[src/rtl/rd53_core_pkg.sv]
// Shared core-column definitions: row geometry, ToT width, EOC trailer and readout FSM states.
package rd53_core_pkg;

  localparam int ROW_N = 16;
  localparam int ROW_W = 4;
  localparam int TOT_W = 16;

  localparam logic [ROW_W-1:0] EOC_ROW = 4'hF;
  localparam logic [TOT_W-1:0] EOC_TOT = 16'hFFFF;

  typedef enum logic [1:0] {
    ST_IDLE  = 2'd0,
    ST_SCAN  = 2'd1,
    ST_DRAIN = 2'd2
  } state_t;

endpackage

[src/rtl/row_token_readout_if.sv]
// Row-readout bus: pass control, row grant/read port and column-bus output handshake.
interface row_token_readout_if #(
  parameter int COL_W = 6
);
  import rd53_core_pkg::*;

  logic                           Start;
  logic [ROW_N-1:0]               HitPending;
  logic [ROW_N-1:0]               Token;
  logic [ROW_W-1:0]               RowAddr;
  logic                           RdEn;
  logic [TOT_W-1:0]               RdData;
  logic [COL_W+ROW_W+TOT_W-1:0]   OutData;
  logic                           OutValid;
  logic                           OutReady;
  logic                           Busy;
  logic                           Done;

  modport slave (
    input  Start, HitPending, RdData, OutReady,
    output Token, RowAddr, RdEn, OutData, OutValid, Busy, Done
  );

  modport master (
    output Start, HitPending, RdData, OutReady,
    input  Token, RowAddr, RdEn, OutData, OutValid, Busy, Done
  );

endinterface

[src/rtl/row_readout_fifo.sv]
// First-word-fall-through output FIFO with wrap-around pointers and an occupancy count.
module row_readout_fifo #(
  parameter  int WIDTH = 26,
  parameter  int DEPTH = 2,
  localparam int PTR_W = $clog2(DEPTH),
  localparam int CNT_W = $clog2(DEPTH + 1)
) (
  input  logic             Clk,
  input  logic             ResetB,
  input  logic             i_wr_en,
  input  logic [WIDTH-1:0] i_wr_data,
  input  logic             i_rd_en,
  output logic [WIDTH-1:0] o_rd_data,
  output logic             o_valid,
  output logic [CNT_W-1:0] o_count
);

  logic [WIDTH-1:0] r_mem [DEPTH];
  logic [PTR_W-1:0] r_wptr;
  logic [PTR_W-1:0] r_rptr;
  logic [CNT_W-1:0] r_count;
  logic             w_wr;
  logic             w_rd;

  assign w_wr = i_wr_en && (r_count != CNT_W'(DEPTH));
  assign w_rd = i_rd_en && (r_count != '0);

  always_ff @(posedge Clk or negedge ResetB) begin
    if (!ResetB) begin
      for (int i = 0; i < DEPTH; i++) r_mem[i] <= '0;
      r_wptr  <= '0;
      r_rptr  <= '0;
      r_count <= '0;
    end else begin
      if (w_wr) begin
        r_mem[r_wptr] <= i_wr_data;
        r_wptr        <= r_wptr + 1'b1;
      end
      if (w_rd) r_rptr <= r_rptr + 1'b1;
      case ({w_wr, w_rd})
        2'b10:   r_count <= r_count + 1'b1;
        2'b01:   r_count <= r_count - 1'b1;
        default: r_count <= r_count;
      endcase
    end
  end

  assign o_rd_data = r_mem[r_rptr];
  assign o_valid   = (r_count != '0);
  assign o_count   = r_count;

endmodule

[src/rtl/row_token_readout.sv]
// Core-column readout sequencer: snapshots HitPending on Start, grants rows lowest-first
// with a one-hot token and queues {COL_ADDR, RowAddr, ToT}. Option: ROW_READOUT_EOC_TRAILER_EN.
//
// state | meaning
// IDLE  | waiting for Start
// SCAN  | granting snapshot rows one per cycle while the FIFO has room
// DRAIN | waiting for the last read data (and a trailer slot), then Done
module row_token_readout
  import rd53_core_pkg::*;
#(
  parameter int               COL_W      = 6,
  parameter logic [COL_W-1:0] COL_ADDR   = '0,
  parameter int               FIFO_DEPTH = 2
) (
  input logic                Clk,
  input logic                ResetB,
  row_token_readout_if.slave bus
);

  localparam int WORD_W = COL_W + ROW_W + TOT_W;
  localparam int CNT_W  = $clog2(FIFO_DEPTH + 1);

  state_t             r_state;
  state_t             w_state_nxt;
  logic [ROW_N-1:0]   r_pend;
  logic [ROW_N-1:0]   w_lowest;
  logic [ROW_N-1:0]   w_token;
  logic [ROW_W-1:0]   r_rd_row;
  logic [ROW_W-1:0]   w_row_addr;
  logic               r_inflight;
  logic               w_rd_en;
  logic               w_done;
  logic               w_trl_wr;
  logic               w_pop;
  logic               w_room;
  logic               w_fifo_wr;
  logic               w_fifo_valid;
  logic [CNT_W-1:0]   w_fifo_cnt;
  logic [CNT_W:0]     w_occ;
  logic [CNT_W:0]     w_lim;
  logic [WORD_W-1:0]  w_wr_word;
  logic [WORD_W-1:0]  w_fifo_data;

  assign w_pop    = w_fifo_valid & bus.OutReady;
  assign w_lowest = r_pend & (~r_pend + 1'b1);

  // A word leaving the FIFO this cycle frees a slot in time for the next capture,
  // which keeps back-to-back reads going with only two entries.
  assign w_occ  = {1'b0, w_fifo_cnt} + {{CNT_W{1'b0}}, r_inflight};
  assign w_lim  = (CNT_W+1)'(FIFO_DEPTH) + {{CNT_W{1'b0}}, w_pop};
  assign w_room = (w_occ < w_lim);

  always_comb begin
    w_state_nxt = r_state;
    w_rd_en     = 1'b0;
    w_done      = 1'b0;
    w_trl_wr    = 1'b0;
    case (r_state)
      ST_IDLE: begin
        if (bus.Start) w_state_nxt = ST_SCAN;
      end
      ST_SCAN: begin
        if (r_pend == '0)  w_state_nxt = ST_DRAIN;
        else if (w_room)   w_rd_en     = 1'b1;
      end
      ST_DRAIN: begin
`ifdef ROW_READOUT_EOC_TRAILER_EN
        if (!r_inflight && (w_fifo_cnt < CNT_W'(FIFO_DEPTH))) begin
          w_trl_wr    = 1'b1;
          w_done      = 1'b1;
          w_state_nxt = ST_IDLE;
        end
`else
        if (!r_inflight) begin
          w_done      = 1'b1;
          w_state_nxt = ST_IDLE;
        end
`endif
      end
      default: w_state_nxt = ST_IDLE;
    endcase
  end

  assign w_token = w_rd_en ? w_lowest : '0;

  always_comb begin
    w_row_addr = '0;
    for (int i = 0; i < ROW_N; i++) begin
      if (w_token[i]) w_row_addr = w_row_addr | ROW_W'(i);
    end
  end

  always_ff @(posedge Clk or negedge ResetB) begin
    if (!ResetB) begin
      r_state    <= ST_IDLE;
      r_pend     <= '0;
      r_inflight <= 1'b0;
      r_rd_row   <= '0;
    end else begin
      r_state    <= w_state_nxt;
      r_inflight <= w_rd_en;
      if (w_rd_en) begin
        r_rd_row <= w_row_addr;
        r_pend   <= r_pend & ~w_token;
      end else if ((r_state == ST_IDLE) && bus.Start) begin
        r_pend <= bus.HitPending;
      end
    end
  end

  // The trailer only ever goes in from DRAIN with nothing in flight, so the mux never collides.
  assign w_fifo_wr = r_inflight | w_trl_wr;
  assign w_wr_word = r_inflight ? {COL_ADDR, r_rd_row, bus.RdData}
                                : {COL_ADDR, EOC_ROW, EOC_TOT};

  row_readout_fifo #(
    .WIDTH (WORD_W),
    .DEPTH (FIFO_DEPTH)
  ) u_fifo (
    .Clk       (Clk),
    .ResetB    (ResetB),
    .i_wr_en   (w_fifo_wr),
    .i_wr_data (w_wr_word),
    .i_rd_en   (w_pop),
    .o_rd_data (w_fifo_data),
    .o_valid   (w_fifo_valid),
    .o_count   (w_fifo_cnt)
  );

  assign bus.Token    = w_token;
  assign bus.RowAddr  = w_row_addr;
  assign bus.RdEn     = w_rd_en;
  assign bus.OutData  = w_fifo_data;
  assign bus.OutValid = w_fifo_valid;
  assign bus.Busy     = (r_state != ST_IDLE);
  assign bus.Done     = w_done;

endmodule

[src/flat_wrapper.sv]
// flat-port wrapper written by rule: the top's interface ports become plain ports
module row_token_readout_flat import rd53_core_pkg::*;
#(
  parameter int               COL_W      = 6,
  parameter logic [COL_W-1:0] COL_ADDR   = '0,
  parameter int               FIFO_DEPTH = 2
)
  (Clk, ResetB, bus_Start, bus_HitPending, bus_RdData, bus_OutReady, bus_Token, bus_RowAddr, bus_RdEn, bus_OutData, bus_OutValid, bus_Busy, bus_Done);
  row_token_readout_if #(.COL_W(COL_W)) bus_i ();
  input logic Clk;
  input logic ResetB;
  input wire logic [$bits(bus_i.Start)-1:0] bus_Start;
  input wire logic [$bits(bus_i.HitPending)-1:0] bus_HitPending;
  input wire logic [$bits(bus_i.RdData)-1:0] bus_RdData;
  input wire logic [$bits(bus_i.OutReady)-1:0] bus_OutReady;
  output wire logic [$bits(bus_i.Token)-1:0] bus_Token;
  output wire logic [$bits(bus_i.RowAddr)-1:0] bus_RowAddr;
  output wire logic [$bits(bus_i.RdEn)-1:0] bus_RdEn;
  output wire logic [$bits(bus_i.OutData)-1:0] bus_OutData;
  output wire logic [$bits(bus_i.OutValid)-1:0] bus_OutValid;
  output wire logic [$bits(bus_i.Busy)-1:0] bus_Busy;
  output wire logic [$bits(bus_i.Done)-1:0] bus_Done;
  assign bus_i.Start = bus_Start;
  assign bus_i.HitPending = bus_HitPending;
  assign bus_i.RdData = bus_RdData;
  assign bus_i.OutReady = bus_OutReady;
  assign bus_Token = bus_i.Token;
  assign bus_RowAddr = bus_i.RowAddr;
  assign bus_RdEn = bus_i.RdEn;
  assign bus_OutData = bus_i.OutData;
  assign bus_OutValid = bus_i.OutValid;
  assign bus_Busy = bus_i.Busy;
  assign bus_Done = bus_i.Done;
  row_token_readout #(.COL_W(COL_W), .COL_ADDR(COL_ADDR), .FIFO_DEPTH(FIFO_DEPTH)) u_core (.Clk(Clk), .ResetB(ResetB), .bus(bus_i));
endmodule
[config.mk]
export PLATFORM = ihp-sg13g2
export DESIGN_NAME = row_token_readout_flat
export DESIGN_NICKNAME = d
export VERILOG_FILES = /design/src/rtl/rd53_core_pkg.sv /design/src/rtl/row_token_readout_if.sv /design/src/rtl/row_readout_fifo.sv /design/src/rtl/row_token_readout.sv /design/src/flat_wrapper.sv
export SDC_FILE = /design/constraint.sdc
export NUM_CORES = 1
export LEC_CHECK = 0
export BUFFER_PORTS_ARGS = -buffer_cell sg13g2_buf_2
export CORE_ASPECT_RATIO = 0.9
export CORE_MARGIN = 22
export CORE_UTILIZATION = 34
export DETAILED_ROUTE_END_ITERATION = 8
export PLACE_DENSITY_LB_ADDON = 0.08
export SLEW_MARGIN = 20
export SYNTH_ARGS = -nofsm -noshare
export SYNTH_HDL_FRONTEND = slang
export SYNTH_SLANG_ARGS = --single-unit
[constraint.sdc]
create_clock -name Clk -period 3.46 [get_ports Clk]
set_input_delay 0.692 -clock Clk [delete_from_list [all_inputs] [get_ports Clk]]
set_output_delay 0.692 -clock Clk [all_outputs]
set_load 0.05 [all_outputs]
======== Word level (Yosys, flattened, before mapping) ========
Index checks and enable logic that the tools add are counted.
word-level totals
  flip-flop bits (word level) ............. 79
  input port bits ......................... 36
  output and inout port bits .............. 50
cells by class
  bitwise logic cells ..................... 7
  magnitude comparators ................... 4
  reductions and logical operators ........ 11
  eq/ne operators ......................... 8
  multiplexer cells ....................... 35
  add/subtract/negate cells ............... 7
operators by type and width
  operator               number
  $mux 26                4
  $bwmux 52              1
  $mux 16                3
  $and 16x16->16         2
  $mux 4                 8
  $not 16->16            2
  $demux 26 s1           1
  $mux 20                1
  $add 16x1->16 const B  1
  $logic_not 16->1       1
  $mux 3                 4
  $mux 2                 5
  $reduce_bool 2->1      4
  $mux 1                 6
  $ne 2x2->1 const B     3
  $pmux 2 s3             1
  $eq 2x1->1 const B     2
  $eq 2x2->1 const B     2
  $ge 2x2->1 const B     2
  $logic_and 1x1->1      4
  $not 1->2              2
  $pmux 2 s2             1
  $add 2x1->3            1
  $add 2x1->3 const A    1
  other kinds (9)        10

======== Logic depth before layout (Yosys ltp) ========
Gate-level depths: netlist of run 1.
  depth after elaboration ................. 23
  mapped depth ............................ 9

======== Cells and area by module ========
From an unflattened synthesis of run 1, not the netlist that was laid out.
unflattened totals
  cells, all modules ...................... 386
  area, all modules ....................... 7563.9 µm²
by module, submodules not included
  module             instances  area an instance (µm²)  seq. area each (µm²)  cells an instance
  row_readout_fifo   1          4581.4                  2743.4                163
  row_token_readout  1          2982.5                  1126.7                223

======== Worst setup path before layout of run 1 ========
No wires, ideal clock.
  path kind ............................... in2out
  start ................................... input bus_OutReady
  end ..................................... output bus_Token[11]
  arrival ................................. 1.931 ns
  stages .................................. 5
  slack ................................... 0.837 ns
  cells stage by stage .................... buf_2 a21oi_2 nor2_2 nand2_2 nor4_1
between the ends
  cells in the longest elaborated chain, start to end .. 7
ends and longest elaborated chain
  element      RTL line                 RTL
  from (decl)  flat_wrapper.sv:15       input wire logic [$bits(bus_i.OutReady)-1:0] bus_OutReady;
  $and 1x1->1  row_token_readout.sv:44  assign w_pop = w_fifo_valid & bus.OutReady;
  $add 2x1->3  row_token_readout.sv:50  assign w_lim = (CNT_W+1)'(FIFO_DEPTH) + {{CNT_W{1'b0}}, w_pop};
  $lt 3x3->1   row_token_readout.sv:51  assign w_room = (w_occ < w_lim);
  $mux 1       row_token_readout.sv:64  else if (w_room) w_rd_en = 1'b1;
  $mux 1       row_token_readout.sv:63  if (r_pend == '0) w_state_nxt = ST_DRAIN;
  $mux 1       row_token_readout.sv:58  case (r_state)
  $mux 16      row_token_readout.sv:84  assign w_token = w_rd_en ? w_lowest : '0;
  to (decl)    flat_wrapper.sv:16       output wire logic [$bits(bus_i.Token)-1:0] bus_Token;
No other way between the ends.

======== Final worst setup path of run 1 ========
  start ................................... register u_core.u_fifo.r_count[0], in the netlist u_core.u_fifo.o_count[0]
  end ..................................... output bus_Token[8]
between the ends
  cells in the longest elaborated chain, start to end .. 8
ends and longest elaborated chain
  element                 RTL line                 RTL
  from (decl)             row_readout_fifo.sv:21   logic [CNT_W-1:0] r_count;
  from (signal assigned)  row_readout_fifo.sv:41   2'b10: r_count <= r_count + 1'b1;
  from (signal assigned)  row_readout_fifo.sv:42   2'b01: r_count <= r_count - 1'b1;
  from (signal assigned)  row_readout_fifo.sv:43   default: r_count <= r_count;
  $reduce_bool 2->1       row_readout_fifo.sv:49   assign o_valid = (r_count != '0);
  $and 1x1->1             row_token_readout.sv:44
  $add 2x1->3             row_token_readout.sv:50
  $lt 3x3->1 (*)          row_token_readout.sv:51
  $mux 1 (*)              row_token_readout.sv:64
  $mux 1 (*)              row_token_readout.sv:63
  $mux 1 (*)              row_token_readout.sv:58
  $mux 16 (*)             row_token_readout.sv:84
Every way passes the cells marked *; elsewhere a longest branch is shown, timed or not.

==> flow_summary_export.csv, run 1 <==
group,metric,value,unit
grt,grt_first_pass_wirelength,21100,um
setup_path,crit_path_end_kind,"output pin",
cells_and_area,fin_nets,482,
timing,worst_pin_slew,0.470,ns
timing,timing.slew.headroom,81.3,%
setup_path,r2r-start,"u_core.r_pend[9]",
cts,clock_path_buffers,2,
power_and_ir_drop,sequentialPowerShare,36.3,%
setup_path,r2r_cells,9,
timing,tns,0,ns
cts,clk_pin_slew,0.03,ns
timing,fin_crit_sh,75.2,%
timing,setup_violations,0,
detailed_routing,viasPerCell,6.02,
detailed_routing,dr.pass1.iters,4,
power_and_ir_drop,internal-power,3.10,mW
cells_and_area,seq_area,3280,um^2
setup_path,cp_data_arrival_time,1.91,ns
timing,finalMaxSlewViolations,0,
setup_path,worst_setup_path_start_kind,"register",
power_and_ir_drop,ir_drop,8.59,mV
grt,grtUsageTotal,5.72,%
worst_hold_path,min_path_cells,2,
cells_and_area,area_growth,24.2,%
logic_synthesis,synth_seq_area_share,51.6,%
setup_path,crit_fanout,8,
setup_path,regToRegEndpoint,"u_core.r_pend[2]",
grt,grt_max_degree,17,
grt,gr-total-overflow,0,
timing,drv_fanout,1,
cells_and_area,fillCellCount,1137,
timing,fin_crit,2.60,ns
place,gp_congestion,0.529,
power_and_ir_drop,powerDensity,610,nW/um^2
detailed_routing,wl_metal2,6800,um
logic_synthesis,ys_types,33,
grt,antenna_found_initial,0,
cts,clock_sink_count,67,
detailed_routing,vias,2752,
detailed_routing,wl,13600,um
detailed_routing,highest_layer,"Metal4",
detailed_routing,dr_wl_metal4,104,um
timing,setup_slack,0.858,ns
place,portBuffers,79,
setup_path,critPathKind,"register to output pin",
power_and_ir_drop,switchingPower,1.72,mW
cells_and_area,multi_input_area,2730,um^2
detailed_routing,drt_iter0_markers,89,
cts,cts_setup_buffers,0,
die,num_rows,34,
logic_synthesis,avgSynthCellArea,18.9,um^2
cells_and_area,final_cell_area,7900,um^2
power_and_ir_drop,netSwitchingFraction,35.7,%
die,core_area,18500,um^2
detailed_routing,dr_wl_metal3,6700,um
detailed_routing,post-route-drc-count,0,
die,initial_core_util,34.4,%
cells_and_area,fin_util,42.7,%
place,dpl_cell_area,7080,um^2
timing,rsz0062_at_grt,"false",
worst_hold_path,hold_path.startpoint,"u_core.u_fifo.r_mem[19]",
die,die-area,32700,um^2
place,hpwl,10500,um
setup_path,required,2.77,ns
grt,grt_pass1_vias,3057,
power_and_ir_drop,pwr-share-comb,43.0,%
cts,ctsHoldBuffers,0,
cts,htree_levels,4,
die,die_w,188,um
cts,cts_tree,"built",
cts,clockRootBuffer,"buf_8",
timing,skew,0.0121,ns
die,pin_count,86,
outcome,violations,"fanout limit",
die,fp.dieH,174,um
logic_synthesis,ys.warnings.count,1,
power_and_ir_drop,leakage,712,nW
cells_and_area,n_antenna_cell,0,
worst_hold_path,hold_class,"register to register",
cells_and_area,drive_gt1_share,23.4,%
worst_hold_path,min_to,"u_core.u_fifo.r_mem[19]",
place,dp_slack,0.872,ns
cts,cts_resized,0,
logic_synthesis,netlist_area,6360,um^2
power_and_ir_drop,power_frac_clock,20.7,%
detailed_routing,wire_per_inst,29.8,um
job,max-cap-violations,0,
die,taps,0,
logic_synthesis,synthCells,337,
cts,numCtsBuffers,17,
timing,hold_viol,0,
setup_path,timing.reg2reg.setup_slack,1.78,ns
cts,clkLatencyLatePin,0.30,ns
detailed_routing,ant_nets,0,
logic_synthesis,ys_ff_latch,67,
timing,fmax,384,MHz
outcome,status,"complete, but fails checks",
-- worst max-delay path by stage --
stage,from,end,slack [ns],cells after the start
after detailed placement,bus_OutReady,bus_Token[8],0.87,9
after global routing,u_core.u_fifo.o_count[0],bus_Token[8],0.67,9
after CTS,u_core.r_pend[9],bus_Token[8],0.82,9
after floorplan,bus_OutReady,bus_Token[11],0.84,5
final,u_core.u_fifo.o_count[0],bus_Token[8],0.86,9
after global placement,bus_OutReady,bus_Token[8],0.93,9
-- cell usage in the layout, fill, tap and decap left out --
cell and count:
o21ai_1 27, and2_1 5, nand2_1 26, mux2_1 58, or3_1 1, nand2_2 3, inv_1 32, a22oi_1 5
buf_1 25, nor2_2 1, nand2b_1 8, buf_2 79, or4_1 3, or2_1 4, buf_16 16, dfrbpq_1 67
and3_1 6, nand3_1 11, nor4_2 1, nor2b_1 4, nand3b_1 5, buf_8 1, nor4_1 9, nand4_1 4
nor2_1 17, a21oi_2 1, xnor2_1 2, tielo 6, mux2_2 4, nor3_1 11, a21oi_1 7, inv_8 1
a221oi_1 1, a21o_1 6
-- Yosys cell counts (all sizes together) --
| library cell | instances | area share (%) |
|---|---|---|
| nand2 | 29 | 3.5 |
| inv | 20 | 1.9 |
| nand4 | 4 | 0.68 |
| nand3 | 11 | 1.6 |
| nor2b | 4 | 0.57 |
| nand3b | 5 | 1.0 |
| nor2 | 18 | 2.1 |
| a22oi | 5 | 0.85 |
| xnor2 | 2 | 0.46 |
| mux2 | 62 | 18 |
| o21ai | 27 | 3.9 |
| nand2b | 8 | 1.1 |
| nor4 | 10 | 1.9 |
| a21oi | 8 | 1.2 |
| a221oi | 1 | 0.23 |
| or4 | 3 | 0.68 |
| dfrbpq | 67 | 52 |
| a21o | 6 | 1.2 |
| or2 | 4 | 0.57 |
| tielo | 1 | 0.11 |
| or3 | 1 | 0.20 |
| nor3 | 11 | 1.6 |
| buf | 19 | 3.4 |
| and3 | 6 | 1.2 |
| and2 | 5 | 0.71 |
-- metrics by stage --
step,std cells,hold slack [ns],total power [mW]
5_1_grt,457,0.294,5.08
2_1_floorplan,342,0.262,3.35
6_report,457,0.283,4.82
3_5_place_dp,427,0.276,3.85
4_1_cts,457,0.284,4.86
3_3_place_gp,427,0.272,3.86
-- power groups by stage --
stage | Clock (mW) | Combinational (mW) | Sequential, mW
after global placement | 0 | 2.10 | 1.76
after detailed placement | 0 | 2.08 | 1.76
after global routing | 1.05 | 2.24 | 1.79
final | 0.996 | 2.07 | 1.75
after floorplan | 0 | 1.64 | 1.70
after CTS | 1.01 | 2.09 | 1.75
-- registers in the layout (all words and copies together) (netlist names) --
register               count
u_core.r_state             2
u_core.r_pend             16
u_core.u_fifo.r_rptr       1
u_core.u_fifo.o_count      2
u_core.r_rd_row            4
u_core.r_inflight          1
u_core.u_fifo.r_mem       40
u_core.u_fifo.r_wptr       1
-- final cells by class --
cell class	count	share of cell area (%)
flip-flops and latches	67	41.5
multi-input cells	230	34.6
repair buffers	104	11.4
clock buffers	17	9.49
inverters	20	1.54
clock inverters	13	0.896
tie cells	6	0.551
-- cell families after synthesis --
logic type | after synthesis | share of synthesized area (%)
buffers and inverters | 39 | 5.31
muxes | 62 | 17.8
xor gates and xnor gates | 2 | 0.456
other | 1 | 0.114
AOI/OAI and AO/OA | 47 | 7.36
and+or+nand+nor | 119 | 17.4
DFF | 67 | 51.6
-- worst max-delay path, cell delays in order (launching register included) --
cell,delay [ns]
dfrbpq_1,0.23
o21ai_1,0.19
a21oi_2,0.18
nor2_2,0.14
nand2_2,0.20
inv_8,0.04
buf_1,0.17
buf_1,0.16
and3_1,0.14
buf_2,0.15
-- per-layer routing --
metal | vias up | global-route usage (%)
Metal1 | 1460 | -
Metal2 | 1262 | 13.1
Metal3 | 30 | 10.1
Metal4 | 0 | 0
Metal5 | - | 0
Note: power is estimated with default switching activity, not from simulation.
==> run 2, diff against run 1 <==
- ABC_AREA: default -> 1
- clock period: 3.46 -> 2.6 ns (I/O delays scaled with it)
==> run 2 against run 1 <==
Against the previous run: the run still ends with fanout limit unresolved; die area is 2.5% lower; power is 22% higher; cell area is 4.8% higher; clock-buffer cell count stayed put; critical path type unchanged.
==> flow_summary_export.csv, run 2 <==
group,metric,value,unit
die,pin_count,86,
place,hpwl,10600,um
logic_synthesis,synthTopCellsByArea,"dfrbpq_1 (53%), o21ai_1 (9.0%), nand2_1 (7.7%), mux2_1 (5.9%), inv_1 (4.8%)",
timing,drv_fanout,1,
cells_and_area,final_cell_mix,"buf_1 (77), buf_2 (76), inv_1 (66)",
detailed_routing,wire_per_inst,24.7,um
timing,rsz0062_at_grt,"true",
grt,grtUsageTotal,5.98,%
cells_and_area,area_growth,34.6,%
setup_path,regToRegEndpoint,"u_core.r_pend[1]",
timing,setup_violations,0,
logic_synthesis,synth_area_leader_cell,"dfrbpq_1",
cells_and_area,fin_nets,584,
cts,clkLatencyLatePin,0.29,ns
logic_synthesis,synth_top_area_share,53.4,%
detailed_routing,wl,13800,um
detailed_routing,post-route-drc-count,0,
setup_path,worst_setup_path_start_kind,"register",
cells_and_area,top_regs,"u_core.u_fifo.r_mem (40), u_core.r_pend (16), u_core.r_rd_row (4)",
outcome,status,"complete, but fails checks",
detailed_routing,viasPerCell,5.57,
setup_path,critPathKind,"register to output pin",
timing,finalMaxSlewViolations,0,
timing,fmax,396,MHz
cts,numCtsBuffers,17,
detailed_routing,drt_iter0_markers,144,
worst_hold_path,min_to,"u_core.u_fifo.r_mem[14]",
setup_path,r2r_cells,14,
outcome,violations,"fanout limit",
power_and_ir_drop,powerDensity,711,nW/um^2
setup_path,crit_start,"u_core.r_pend[1]",
die,core_area,17700,um^2
worst_hold_path,hold_path.startpoint,"u_core.u_fifo.r_mem[14]",
setup_path,cp_data_arrival_time,2.00,ns
logic_synthesis,synth_seq_area_share,53.4,%
logic_synthesis,ys.warnings.count,1,
die,taps,0,
timing,fin_crit_sh,97.0,%
setup_path,required,2.08,ns
setup_path,crit_fanout,6,
setup_path,timing.reg2reg.setup_slack,0.73,ns
cts,cts_tree,"built",
detailed_routing,dr.pass1.iters,4,
logic_synthesis,avgSynthCellArea,15.8,um^2
grt,gr-total-overflow,0,
power_and_ir_drop,leakage,639,nW
cells_and_area,regMostFlops,"u_core.u_fifo.r_mem",
setup_path,crit_chain,"nor2_2, nand4_1, nor3_2, nand3_1, nor3_2, nand3_1, nand3_1, buf_4, nor2_2, nand2_2, o21ai_1, nor2_2, nand2_2, buf_8",
timing,tns,0,ns
logic_synthesis,synthCells,388,
timing,hold_viol,0,
cts,htree_levels,4,
timing,fin_crit,2.52,ns
power_and_ir_drop,ir_drop,8.90,mV
cts,clock_path_buffers,2,
detailed_routing,vias,3113,
cells_and_area,n_antenna_cell,0,
timing,timing.slew.headroom,89.9,%
setup_path,crit_slowest_cell,"dfrbpq_2",
grt,grt_first_pass_wirelength,21100,um
worst_hold_path,hold_class,"register to register",
worst_hold_path,min_path_cells,2,
setup_path,r2r-start,"u_core.r_pend[1]",
cells_and_area,largest_reg_flops,40,
setup_path,crit_path_end_kind,"output pin",
die,fp.dieH,172,um
logic_synthesis,ys_ff_latch,67,
cts,clock_sink_count,67,
logic_synthesis,netlist_area,6150,um^2
job,max-cap-violations,0,
cells_and_area,final_cell_area,8280,um^2
logic_synthesis,ys.flop_type,"dfrbpq_1",
cells_and_area,fin_util,46.9,%
die,die_w,186,um
cells_and_area,final_common_cell,"buf_1",
cts,clk_pin_slew,0.03,ns
detailed_routing,ant_nets,0,
die,num_rows,33,
setup_path,critPathMaxStageDelay,0.19,ns
logic_synthesis,ys_types,29,
grt,grt_max_degree,17,
die,initial_core_util,34.8,%
place,portBuffers,79,
grt,grt_pass1_vias,3255,
logic_synthesis,synth_common_cells,"dfrbpq_1 (67), nand2_1 (65), o21ai_1 (61)",
logic_synthesis,synth_most_common_cell,"dfrbpq_1",
place,dpl_cell_area,6940,um^2
grt,antenna_found_initial,0,
die,die-area,31900,um^2
cts,clockRootBuffer,"buf_8",
place,gp_congestion,0.522,
cells_and_area,drive_gt1_share,25.4,%
timing,skew,0.00416,ns
timing,worst_pin_slew,0.254,ns
-- run 2: cell types whose count changed in the layout (fill, tap and decap cells not counted), moves of 8 or more --
cell	previous run	this run
mux2_1	58	20
o21ai_1	27	61
nor3_2	0	9
nor3_1	11	2
buf_1	25	77
nor2_1	17	9
nand3_1	11	25
inv_1	32	66
nand2_1	26	56
a22oi_1	5	14
nor4_1	9	1
nor2_2	1	12
-- run 2: worst max path at each step --
| stage | endpoint | slack [ns] |
|---|---|---|
| after floorplan | bus_RowAddr[2] | 0.16 |
| after global placement | bus_RowAddr[3] | 0.25 |
| after detailed placement | bus_RowAddr[2] | 0.20 |
| after CTS | bus_RowAddr[1] | 0.007 |
| after global routing | bus_RowAddr[0] | -0.11 |
| final | bus_RowAddr[0] | 0.08 |
-- run 2: layout make-up --
class / instances / area, um^2
Inverter: 56 / 310
Timing Repair Buffer: 161 / 1410
Sequential cell: 67 / 3290
Tie cell: 6 / 43.5
Fill cell: 1082 / 9380
Clock buffer: 17 / 749
Clock inverter: 13 / 70.8
Multi-Input combinational cell: 239 / 2410
-- run 2: critical path: cells and delay by family (launching register included) --
kind | cells | cell delay, ns
simple gates | 11 | 1.19
buf+inv | 2 | 0.24
flops | 1 | 0.19
compound gates | 1 | 0.10
-- run 2: metal layers --
layer,wire length (um),up-vias,GRT usage (%)
Metal5,11,-,0
Metal4,243,4,0.101
Metal3,6550,46,10.3
Metal2,7020,1421,13.9
Metal1,-,1642,-
-- run 2: power breakdown --
part           switching, mW  total [mW]  internal (mW)
clock network          0.382        1.32          0.934
logic                   1.43        2.31          0.878
registers              0.186        2.27           2.08
-- run 2: repair_timing --
item / CTS / global route
setup endpoints to repair: 4 / 11
hold buffers: 0 / 0
setup buffers: 24 / 24
resized for setup: 6 / 34
pin swaps: 6 / 19
-- run 2: cell families (layout without fill, tap and decap cells) --
kind of cell,Yosys count,in the layout,share of synthesized area [%]
buf+inv,81,247,8.85
mux,20,20,5.90
compound gates,78,78,11.9
simple gates,138,138,19.1
other cells,1,6,0.118
xor+xnor,3,3,0.708
flops,67,67,53.4
-- run 2: per-stage QoR --
step | total power, mW | instances | hold slack, ns | setup WS [ns]
finish | 5.89 | 559 | 0.287 | 0.0778
global route | 6.22 | 559 | 0.299 | -0.107
CTS | 5.74 | 538 | 0.290 | 0.00743
detailed placement | 4.33 | 484 | 0.282 | 0.203
global placement | 4.33 | 484 | 0.277 | 0.253
floorplan | 3.78 | 393 | 0.268 | 0.159
==> run 3, diff against run 2 <==
- ABC_AREA: 1 -> default
==> run 3 against run 2 <==
Against the previous run: the flow still finishes with violations (fanout limit); flip-flop and latch count unchanged; global-route usage decreased by 0.18 points; cell area decreased by 4.5%; first-iteration DRC count decreased by 38%; fmax increased by 8.9%; clock power about the same; routed wire length increased by 0.25%; power increased by 8.8%; clock-buffer cell count unchanged; non-clock buffer count decreased by 56; sequential power increased by 3%; critical endpoint is now bus_RowAddr[1].
==> flow_summary_export.csv, run 3 (synthesis results as in run 1) <==
group,metric,value,unit
setup_path,worst_setup_path_start_kind,"register",
timing,hold_viol,0,
grt,antenna_found_initial,0,
timing,skew,0.0131,ns
timing,drv_fanout,1,
cells_and_area,drive_gt1_share,23.4,%
cts,ctsHoldBuffers,0,
place,portBuffers,79,
die,taps,0,
power_and_ir_drop,leakage,713,nW
grt,grtUsageTotal,5.80,%
power_and_ir_drop,switchingPower,2.27,mW
cts,cts_setup_buffers,0,
power_and_ir_drop,sequentialPowerShare,36.4,%
die,num_rows,34,
place,hpwl,10900,um
power_and_ir_drop,pwr-share-comb,43.0,%
power_and_ir_drop,power_frac_clock,20.6,%
setup_path,r2r-start,"u_core.u_fifo.o_count[0]",
power_and_ir_drop,ir_drop,4.97,mV
timing,timing.hold.ws,0.286,ns
die,die-area,32700,um^2
cts,cts_tree,"built",
cts,clkLatencyLatePin,0.29,ns
worst_hold_path,hold_class,"register to register",
setup_path,required,2.08,ns
grt,grt_pass1_vias,3107,
outcome,status,"complete, but fails checks",
cells_and_area,seq_area,3280,um^2
cells_and_area,multi_input_area,2730,um^2
setup_path,cp_data_arrival_time,1.80,ns
worst_hold_path,min_path_cells,2,
timing,fmax,432,MHz
timing,rsz0062_at_grt,"false",
setup_path,crit_fanout,8,
die,die_w,188,um
cells_and_area,area_growth,24.3,%
timing,tns,0,ns
cells_and_area,regMostFlops,"u_core.u_fifo.r_mem",
timing,fin_crit_sh,89.1,%
job,max-cap-violations,0,
detailed_routing,drt_iter0_markers,89,
power_and_ir_drop,netSwitchingFraction,35.5,%
outcome,violations,"fanout limit",
cells_and_area,final_common_cell,"buf_2",
cells_and_area,top_regs,"u_core.u_fifo.r_mem (40), u_core.r_pend (16), u_core.r_rd_row (4)",
cts,numCtsBuffers,17,
cts,clockRootBuffer,"buf_8",
die,initial_core_util,34.4,%
setup_path,crit_start,"u_core.u_fifo.o_count[0]",
die,pin_count,86,
cells_and_area,final_cell_mix,"buf_2 (79), dfrbpq_1 (67), mux2_1 (58)",
cts,cts_resized,0,
grt,grt_max_degree,17,
cts,htree_levels,4,
die,fp.dieH,174,um
timing,timing.slew.headroom,83.2,%
timing,setup_violations,0,
grt,gr-total-overflow,0,
setup_path,crit_path_end_kind,"output pin",
cells_and_area,n_antenna_cell,0,
detailed_routing,wl,13900,um
power_and_ir_drop,internal-power,4.13,mW
timing,fin_crit,2.32,ns
cells_and_area,fin_nets,483,
detailed_routing,post-route-drc-count,0,
timing,finalMaxSlewViolations,0,
die,core_area,18500,um^2
detailed_routing,ant_nets,0,
cts,clock_path_buffers,2,
detailed_routing,dr.pass1.iters,4,
detailed_routing,wire_per_inst,30.3,um
cts,clock_sink_count,67,
place,gp_congestion,0.531,
cells_and_area,fillCellCount,1144,
worst_hold_path,hold_path.startpoint,"u_core.u_fifo.r_mem[19]",
cells_and_area,largest_reg_flops,40,
cts,clk_pin_slew,0.03,ns
power_and_ir_drop,powerDensity,810,nW/um^2
detailed_routing,viasPerCell,5.99,
setup_path,r2r_cells,9,
timing,worst_pin_slew,0.422,ns
detailed_routing,vias,2745,
setup_path,critPathKind,"register to output pin",
grt,grt_first_pass_wirelength,21500,um
## run 3: cell count changes in the layout (fill, tap and decap cells not counted), sizes merged, moves of 14 or more
cell and change:
nand2 -37, inv -36, nand3 -14, buf -56, o21ai -34, mux2 +42
## run 3: path summary, 6_finish.rpt
kind                       slack [ns]                       to
max                              0.28           bus_RowAddr[1]
min                              0.29  u_core.u_fifo.r_mem[19]
max reg2reg                      1.00         u_core.r_pend[1]
min reg2reg                      0.29  u_core.u_fifo.r_mem[19]
max in group asynchronous        1.56        u_core.r_pend[11]
min in group asynchronous        0.47        u_core.r_pend[10]
## run 3: critical path, cell delays in order (launching register included)
cell	delay [ns]
dfrbpq_1	0.24
o21ai_1	0.19
a21oi_2	0.18
nor2_2	0.15
nand2_2	0.19
inv_8	0.05
buf_1	0.14
nand3_1	0.14
nand3_1	0.08
buf_2	0.15
## run 3: layout make-up
| type | instances | area share, % |
|---|---|---|
| Inverter | 20 | 1.54 |
| Tie cell | 6 | 0.551 |
| Clock inverter | 13 | 0.895 |
| Multi-Input combinational cell | 230 | 34.6 |
| Sequential cell | 67 | 41.5 |
| Clock buffer | 17 | 9.48 |
| Timing Repair Buffer | 105 | 11.5 |
## run 3: routing by layer
layer	wire [um]	share of wire (%)	GRT usage, %
Metal3	6430	46	9.66
Metal2	7250	52	13.9
Metal4	192	1.4	0.109
Metal5	0	0	0
## run 3: stage by stage
| stage | total power, mW | area [um^2] | std cells | utilization (%) | setup WS [ns] |
|---|---|---|---|---|---|
| CTS | 6.49 | 7910 | 458 | 42.7 | 0.234 |
| global placement | 5.15 | 7090 | 428 | 38.3 | 0.498 |
| floorplan | 4.46 | 6400 | 342 | - | 0.321 |
| detailed placement | 5.14 | 7090 | 428 | 38.3 | 0.432 |
| global route | 6.77 | 7910 | 458 | 42.7 | 0.0643 |
| finish | 6.41 | 7910 | 458 | 42.7 | 0.285 |
## run 3: power groups by stage
stage / registers (mW) / clock network (mW) / logic (mW)
global placement: 2.34 / 0 / 2.81
global route: 2.38 / 1.38 / 3.01
detailed placement: 2.35 / 0 / 2.79
CTS: 2.34 / 1.34 / 2.81
floorplan: 2.27 / 0 / 2.19
finish: 2.33 / 1.32 / 2.76
